===== src/rtl/dp_burst_sequencer.sv =====
// Burst-read sequencer: loads the dynamic pointer, reads one word per pointer step,
// streams each word over valid/ready and optionally restores the pointer afterwards.
module dp_burst_sequencer #(
    parameter int unsigned ADDR_W = 16,
    parameter int unsigned DATA_W = 16,
    parameter int unsigned CNT_W  = 8
) (
    input  logic              clk,
    input  logic              reset,
    input  logic              cmd_valid,
    output logic              cmd_ready,
    input  logic [ADDR_W-1:0] cmd_addr,
    input  logic [CNT_W-1:0]  cmd_count,
    input  logic              cmd_restore,
    input  logic              abort,
    output logic              load_dp,
    output logic              inc_dp,
    output logic              write_dp,
    output logic [ADDR_W-1:0] dp_data_in,
    input  logic [ADDR_W-1:0] dp_ptr,
    output logic              mem_rd_req,
    output logic [ADDR_W-1:0] mem_addr,
    input  logic              mem_ack,
    input  logic [DATA_W-1:0] mem_rdata,
    output logic              out_valid,
    input  logic              out_ready,
    output logic [DATA_W-1:0] out_data,
    output logic              busy,
    output logic              done,
    output logic              aborted
);

    typedef enum logic [2:0] {
        S_IDLE    = 3'd0,
        S_LOAD    = 3'd1,
        S_REQ     = 3'd2,
        S_OUT     = 3'd3,
        S_RESTORE = 3'd4,
        S_DONE    = 3'd5
    } state_t;

    state_t            state;
    state_t            state_nxt;
    state_t            end_state;
    logic [CNT_W-1:0]  remaining;
    logic [ADDR_W-1:0] start_addr;
    logic              restore_q;
    logic              abort_pending;
    logic [DATA_W-1:0] out_buf;

    logic accept;
    logic handshake;
    logic last_word;
    logic abort_live;

    assign accept     = (state == S_IDLE) && cmd_valid;
    // Abort beats a same-cycle handshake, so the word is not counted as delivered.
    assign handshake  = (state == S_OUT) && out_ready && !abort;
    assign last_word  = (remaining == CNT_W'(1));
    assign end_state  = restore_q ? S_RESTORE : S_DONE;
    assign abort_live = (state == S_LOAD) || (state == S_REQ) || (state == S_OUT);

    always_ff @(posedge clk or posedge reset) begin
        if (reset) begin
            state <= S_IDLE;
        end else begin
            state <= state_nxt;
        end
    end

    always_comb begin
        state_nxt = state;
        unique case (state)
            S_IDLE: begin
                if (cmd_valid) begin
                    state_nxt = (cmd_count == '0) ? S_DONE : S_LOAD;
                end
            end
            S_LOAD:    state_nxt = abort ? end_state : S_REQ;
            S_REQ: begin
                // An abort seen while waiting still lets the read complete before leaving.
                if (mem_ack) begin
                    state_nxt = (abort || abort_pending) ? end_state : S_OUT;
                end
            end
            S_OUT: begin
                if (abort) begin
                    state_nxt = end_state;
                end else if (out_ready) begin
                    state_nxt = last_word ? end_state : S_REQ;
                end
            end
            S_RESTORE: state_nxt = S_DONE;
            S_DONE:    state_nxt = S_IDLE;
            default:   state_nxt = S_IDLE;
        endcase
    end

    always_comb begin
        cmd_ready  = 1'b0;
        load_dp    = 1'b0;
        inc_dp     = 1'b0;
        write_dp   = 1'b0;
        dp_data_in = '0;
        mem_rd_req = 1'b0;
        mem_addr   = '0;
        out_valid  = 1'b0;
        out_data   = '0;
        busy       = 1'b1;
        done       = 1'b0;
        aborted    = 1'b0;
        unique case (state)
            S_IDLE: begin
                cmd_ready = 1'b1;
                busy      = 1'b0;
            end
            S_LOAD: begin
                load_dp    = 1'b1;
                dp_data_in = start_addr;
            end
            S_REQ: begin
                mem_rd_req = 1'b1;
                mem_addr   = dp_ptr;
            end
            S_OUT: begin
                out_valid = 1'b1;
                out_data  = out_buf;
                inc_dp    = handshake && !last_word;
            end
            S_RESTORE: begin
                write_dp   = 1'b1;
                dp_data_in = start_addr;
            end
            S_DONE: begin
                done    = 1'b1;
                aborted = abort_pending;
            end
            default: begin
                busy = 1'b0;
            end
        endcase
    end

    // Command latch, word counter, read buffer and abort bookkeeping.
    always_ff @(posedge clk or posedge reset) begin
        if (reset) begin
            remaining     <= '0;
            start_addr    <= '0;
            restore_q     <= 1'b0;
            abort_pending <= 1'b0;
            out_buf       <= '0;
        end else begin
            if (accept) begin
                remaining     <= cmd_count;
                start_addr    <= cmd_addr;
                restore_q     <= cmd_restore;
                abort_pending <= 1'b0;
            end
            if (abort_live && abort) begin
                abort_pending <= 1'b1;
            end
            if ((state == S_REQ) && mem_ack && !abort && !abort_pending) begin
                out_buf <= mem_rdata;
            end
            if (handshake) begin
                remaining <= remaining - CNT_W'(1);
            end
        end
    end

endmodule


===== config.mk =====
export PLATFORM = asap7
export DESIGN_NAME = dp_burst_sequencer
export DESIGN_NICKNAME = d
export VERILOG_FILES = /design/src/rtl/dp_burst_sequencer.sv
export SDC_FILE = /design/constraint.sdc
export NUM_CORES = 1
export LEC_CHECK = 0
export ABC_AREA = 1
export BUFFER_PORTS_ARGS = -buffer_cell BUFx2_ASAP7_75t_R
export CAP_MARGIN = 40
export CELL_PAD_IN_SITES_DETAIL_PLACEMENT = 1
export CELL_PAD_IN_SITES_GLOBAL_PLACEMENT = 1
export CORE_UTILIZATION = 39
export CORNER = TC
export CTS_CLUSTER_SIZE = 40
export DETAILED_ROUTE_END_ITERATION = 8
export PLACE_DENSITY = 0.93
export SYNTH_ARGS = -nofsm -noshare
export SYNTH_HDL_FRONTEND = slang
export SYNTH_SLANG_ARGS = --single-unit

===== constraint.sdc =====
# times in ps, capacitances in fF
create_clock -name clk -period 360 [get_ports clk]
set_input_delay 108 -clock clk [delete_from_list [all_inputs] [get_ports clk]]
set_output_delay 108 -clock clk [all_outputs]
set_load 1 [all_outputs]

==> impl_metrics.py, run 1 <==
metrics = {
    "critical_path": {
        "cp_data_required_time_ps": 252,
        "worstPathMaxFanout": 8,
        "start_kind": "register",
        "crit_type": "register to primary output",
        "worstPathArrival_ps": 272,
        "endpoint_kind": "primary output",
    },
    "sta": {
        "tns_ps": -556,
        "slew_violations": 0,
        "setup_viol": 48,
        "fin_crit_ps": 380,
        "rsz0062_at_grt": "true",
        "fmax_mhz": 2630,
        "finalCritPeriodShare": 1.06,
        "hold_viol": 0,
        "clock_skew_ps": 5.68,
        "worstMarginPinSlew_ps": 204,
        "maxSlewHeadroom": 0.362,
        "setup_ws_ps": -20.0,
    },
    "cells_and_area": {
        "finalNonFillerCells": 560,
        "final_common_cell": "BUFx2",
        "n_antenna_cell": 0,
        "final_cell_mix": "BUFx2, NOR2x1, BUFx3",
        "final_nets": 548,
        "final_layout_size_suffix_gt1_frac": 0.449,
        "syn_to_final_growth_pct": 45.0,
    },
    "route": {
        "drt-pass1-iter-count": 4,
        "vias": 3291,
        "routed_via_density": 5.88,
        "routed_wl_um": 1060,
        "drtIter0Drc": 41,
        "antenna_left": 0,
        "wl_per_cell_um": 1.89,
        "drc_errors": 0,
    },
    "synth": {
        "synth_top_area_cell": "DFFASRHQNx1",
        "synth_seq_cells": 45,
        "synth_cells": 295,
        "syn_area_um2": 39.9,
        "yosys-top-cells-area": "DFFASRHQNx1, NOR2x1, AO21x1",
        "synth_top_area_share": 0.427,
        "synth_area_per_cell_um2": 0.135,
        "synth_cell_type_count": 25,
        "ys_seq_area_frac": 0.427,
        "yosys_warnings": 1,
    },
    "floorplanning": {
        "start_util": 0.398,
        "dieArea_um2": 147,
        "rows": 37,
        "die_w_um": 12.1,
        "die-height_um": 12.1,
        "io-pin-count": 120,
        "core_um2": 100,
    },
    "pwr": {
        "peakVddDrop_uv": 5280,
        "cellPowerDensity_nw_per_um2": 16500,
        "p_leak_nw": 47.1,
    },
    "place": {
        "post-place-cells": 532,
        "portBuffers": 119,
        "place.gp.congestion": 0.568,
        "place.detailed.hpwl_um": 782,
        "place_ws_ps": 10.2,
    },
    "status": {
        "status": "finished with violations",
        "violations": "setup timing",
    },
    "cts": {
        "cts-root-buf": "BUFx2",
        "path_clk_slew_ps": 44,
        "numCtsBuffers": 5,
        "clock_path_buffers": 2,
        "htreeDepth": 2,
        "postCtsHoldBufs": 0,
        "clkLatencyLatePin_ps": 57,
        "cts_tree": "built",
        "clock-sinks": 45,
    },
    "global_routing": {
        "grt_use_total": 0.0871,
        "grt_max_degree": 46,
        "grt_overflow": 0,
        "grt_pass1_wl_um": 1650,
        "grt_pass1_vias": 3339,
    },
    "run": {
        "cap_violations": 0,
    },
    "worst_hold_path": {
        "hp-class": "input pin to register",
    },
}
## sequential cells by signal, summed over array words and instances, names as in the netlist
signal	count
start_addr	16
remaining	8
restore_q	1
state	3
abort_pending	1
out_buf	16
## path summary, 6_finish.rpt
check	slack [ps]	from	cells past startpoint	endpoint
max in group asynchronous	224	reset	2	remaining[5]$_DFFE_PP0P_
min in group asynchronous	93	reset	2	start_addr[13]$_DFFE_PP0P_
hold / removal	62	cmd_addr[14]	2	start_addr[14]$_DFFE_PP0P_
hold reg to reg	70	abort_pending$_DFFE_PP0P_	2	abort_pending$_DFFE_PP0P_
setup / recovery	-20	state[1]$_DFFE_PP0P_	7	dp_data_in[8]
setup reg to reg	16	state[1]$_DFFE_PP0P_	11	remaining[3]$_DFFE_PP0P_
## worst max-delay path, stage by stage, from the launching register on
cell,delay [ps]
DFFASRHQNx1,77
BUFx3,29
NAND2x2,14
NOR2x2,15
NOR2x2,16
BUFx6f,28
NOR2x2,12
BUFx3,20
## per-stage QoR
step | hold WS, ps | instance area [µm²] | power (W) | utilization
2_1_floorplan | 69.2 | 41.9 | 0.000665 | -
3_3_place_gp | 71.7 | 52.8 | 0.000765 | 0.526
3_5_place_dp | 72.6 | 52.8 | 0.000777 | 0.526
4_1_cts | 60.8 | 56.1 | 0.000918 | 0.559
5_1_grt | 55.1 | 57.9 | 0.000996 | 0.577
6_report | 62.0 | 57.9 | 0.000957 | 0.577
## cell type report
| class | instances | area, µm² |
|---|---|---|
| multi-input cells | 215 | 22.1 |
| inverters | 22 | 1.09 |
| flip-flops and latches | 45 | 17.1 |
| tie cells | 45 | 1.97 |
| well taps | 74 | 2.16 |
| fillers | 767 | 42.4 |
| clock buffers | 6 | 0.569 |
| clock inverters | 2 | 0.146 |
| repair buffers | 151 | 12.8 |
## synth_stat cells
master / count
NAND3x1: 1
OAI22x1: 1
NOR2x2: 1
BUFx12f: 1
NAND2x1: 25
XOR2x2: 2
AOI22x1: 2
AOI21x1: 14
AO21x1: 34
BUFx2: 7
NOR3x2: 1
AOI211x1: 2
OAI21x1: 10
INVx3: 2
DFFASRHQNx1: 45
OR3x1: 1
TIEHIx1: 1
INVx1: 20
NOR2x1: 89
AND2x2: 24
NAND3x2: 1
BUFx3: 4
NAND2x2: 2
AO32x1: 1
AND3x1: 4
## where the power goes
part	internal [W]	total, W	switching [W]
logic	0.000271	0.000547	0.000276
registers	0.000254	0.000332	0.0000780
clock network	0.0000282	0.0000786	0.0000504
## logic make-up (layout without fill, tap and decap cells)
family | after synthesis | count (layout) | share of synthesized area
simple gates | 149 | 149 | 0.343
compound gates | 64 | 64 | 0.167
flops | 45 | 45 | 0.427
buf+inv | 34 | 181 | 0.0537
xor+xnor | 2 | 2 | 0.00803
other cells | 1 | 45 | 0.00110
## metal layers
metal | wire, µm | vias to the layer above | global-route usage
M1 | - | 1261 | -
M2 | 370 | 1761 | 0.174
M3 | 526 | 219 | 0.181
M4 | 113 | 50 | 0.0416
M5 | 48 | 0 | 0.0291
M6 | 0 | 0 | 0
M7 | 0 | - | 0
## timing repair
item | CTS | global route
setup buffers | 13 | 7
gates resized for setup | 54 | 37
endpoints found under the setup margin | 50 | 52
pin swaps | 5 | 5
cloned | 3 | 0
Power figures use the tool's default switching activity.
==> inputs of run 2 (changes only) <==
Settings changed: REMOVE_ABC_BUFFERS from default to 1.
==> run 2 against run 1 <==
The run still ends with setup timing unresolved. Sequential share of layout area rose by 0.089 points. Clock skew is 0.19 ps higher. Sequential power about the same. Utilization down 0.17 points. Via count increased by 0.36%. Register-to-register slack improved by 5 ps. Maximum frequency grew 0.72%. Combinational power about the same. Global-route usage down 0.059 points. Count of clock-buffer cells in the layout did not move. Hold slack got worse by 1.6 ps. Setup slack better by 2.7 ps. Largest cell class unchanged.
==> impl_metrics.py, run 2 (same netlist as run 1, synthesis figures left out) <==
metrics = {
    "cells_and_area": {
        "utilization": 0.575,
        "fin_area_um2": 57.7,
        "final_cell_mix": "BUFx2, NOR2x1, BUFx3",
        "fillers": 770,
        "largestRegisters": "out_buf: 16 flops, start_addr: 16 flops, remaining: 8 flops",
        "regArea_um2": 17.1,
        "syn_to_final_growth_pct": 44.5,
        "n_antenna_cell": 0,
        "multi_input_area_um2": 22.4,
        "final_nets": 547,
        "final_common_cell": "BUFx2",
        "final_layout_size_suffix_gt1_frac": 0.447,
    },
    "critical_path": {
        "reg2reg_depth": 10,
        "start_kind": "register",
        "worstPathMaxFanout": 8,
        "slowest_stage": "DFFASRHQNx1",
        "cp_data_required_time_ps": 252,
        "crit_family": "flip-flops",
        "worstPathCellList": "BUFx3 -> NAND2x2 -> NOR2x2 -> NOR2x2 -> BUFx6f -> NOR2x1 -> BUFx2",
        "r2r-start": "state[1]$_DFFE_PP0P_",
        "cp-startpoint": "state[1]$_DFFE_PP0P_",
        "crit_type": "register to primary output",
        "cpMostUsedCell": "NOR2x2",
        "cp_slowest_stage_delay_ps": 75,
        "endpoint_kind": "primary output",
        "crit_end": "dp_data_in[7]",
        "worstPathArrival_ps": 269,
        "reg2reg_slack_ps": 22,
        "path_depth": 7,
        "timing.rr.end": "remaining[3]$_DFFE_PP0P_",
        "crit_buf_inv": 3,
    },
    "pwr": {
        "peakVddDrop_uv": 4490,
        "cellPowerDensity_nw_per_um2": 16400,
        "p_leak_nw": 46.5,
    },
    "global_routing": {
        "grt_use_total": 0.0865,
        "grt_pass1_vias": 3353,
        "grt_pass1_wl_um": 1660,
        "grt_overflow": 0,
        "grt_max_degree": 46,
    },
    "route": {
        "drc_errors": 0,
        "vias": 3303,
        "drt-pass1-iter-count": 3,
        "drtIter0Drc": 67,
        "antenna_left": 0,
        "routed_via_density": 5.91,
        "wl_per_cell_um": 1.90,
        "routed_wl_um": 1060,
    },
    "place": {
        "portBuffers": 119,
        "place.detailed.hpwl_um": 768,
        "place.gp.congestion": 0.583,
        "post_dp_cell_area_um2": 52.9,
    },
    "sta": {
        "setup_ws_ps": -17.3,
        "fmax_mhz": 2650,
        "clock_skew_ps": 5.87,
        "setup_viol": 50,
        "finalCritPeriodShare": 1.05,
        "worstMarginPinSlew_ps": 200,
        "fin_crit_ps": 377,
        "slew_violations": 0,
        "hold_viol": 0,
        "rsz0062_at_grt": "true",
        "maxSlewHeadroom": 0.376,
        "tns_ps": -495,
    },
    "floorplanning": {
        "start_util": 0.398,
        "io-pin-count": 120,
        "dieArea_um2": 147,
        "core_um2": 100,
        "rows": 37,
        "die_w_um": 12.1,
        "die-height_um": 12.1,
    },
    "cts": {
        "postCtsHoldBufs": 0,
        "cts-root-buf": "BUFx2",
        "clkLatencyLatePin_ps": 58,
        "cts_tree": "built",
        "numCtsBuffers": 5,
        "clock_path_buffers": 2,
        "clock-sinks": 45,
        "htreeDepth": 2,
        "path_clk_slew_ps": 45,
    },
    "run": {
        "cap_violations": 0,
    },
    "worst_hold_path": {
        "hp-class": "input pin to register",
    },
    "status": {
        "status": "finished with violations",
        "violations": "setup timing",
    },
}
## run 2: cell count changes in the layout (fill, tap and decap cells not counted), moves of 2 or more
cell    before  now
INVx4        0    2
BUFx3       57   52
BUFx2       88   94
BUFx6f      10    7
## run 2: repair_timing
action	CTS	global route
hold endpoints to repair	0	0
setup buffers	14	2
gates resized for setup	49	25
pin swaps	6	3
cloned	3	1
endpoints found under the setup margin	50	54
## run 2: power by group
group | switching, W | total (W) | internal, W
clock | 0.0000511 | 0.0000708 | 0.0000197
combinational | 0.000281 | 0.000548 | 0.000267
sequential | 0.0000765 | 0.000331 | 0.000254
total | 0.000408 | 0.000949 | 0.000541
## run 2: per-layer routing
metal | wire [µm] | vias up | GRT usage
M7 | 0 | - | 0
M6 | 0 | 0 | 0
M5 | 48 | 0 | 0.0313
M4 | 93 | 53 | 0.0330
M3 | 497 | 210 | 0.166
M2 | 421 | 1779 | 0.195
M1 | - | 1261 | -
## run 2: worst min path at each step
stage | start | endpoint | slack [ps] | depth (start not counted)
floorplan | abort_pending$_DFFE_PP0P_ | abort_pending$_DFFE_PP0P_ | 69 | 2
detailed placement | abort_pending$_DFFE_PP0P_ | abort_pending$_DFFE_PP0P_ | 72 | 2
global route | mem_rdata[10] | out_buf[10]$_DFFE_PP0P_ | 55 | 2
CTS | mem_rdata[10] | out_buf[10]$_DFFE_PP0P_ | 60 | 2
global placement | abort_pending$_DFFE_PP0P_ | abort_pending$_DFFE_PP0P_ | 71 | 2
finish | mem_rdata[10] | out_buf[10]$_DFFE_PP0P_ | 60 | 2
## run 2: cell type report
| class | count | share of cell area |
|---|---|---|
| Timing Repair Buffer | 149 | 0.217 |
| Tie cell | 45 | 0.0341 |
| Tap cell | 74 | 0.0374 |
| Inverter | 22 | 0.0184 |
| Multi-Input combinational cell | 216 | 0.387 |
| Clock buffer | 6 | 0.00758 |
| Clock inverter | 2 | 0.00303 |
| Sequential cell | 45 | 0.296 |
## run 2: through the flow
| step | setup slack, ps | hold slack (ps) | total power, W | std cells |
|---|---|---|---|---|
| global route | -31.2 | 54.8 | 0.000989 | 559 |
| global placement | 29.3 | 71.2 | 0.000770 | 532 |
| detailed placement | 18.5 | 72.5 | 0.000781 | 532 |
| floorplan | -44.1 | 69.2 | 0.000650 | 327 |
| CTS | -15.3 | 59.6 | 0.000917 | 556 |
| finish | -17.3 | 60.3 | 0.000949 | 559 |
## run 2: worst reg2reg max path: stages, from the launching register on
cell         delay, ps
DFFASRHQNx1         75
BUFx3               29
NAND2x2             14
BUFx3               23
NOR2x2              20
BUFx3               28
NAND2x2             21
INVx3               29
AOI21x1             47
NAND2x1             20
NAND2x1             17
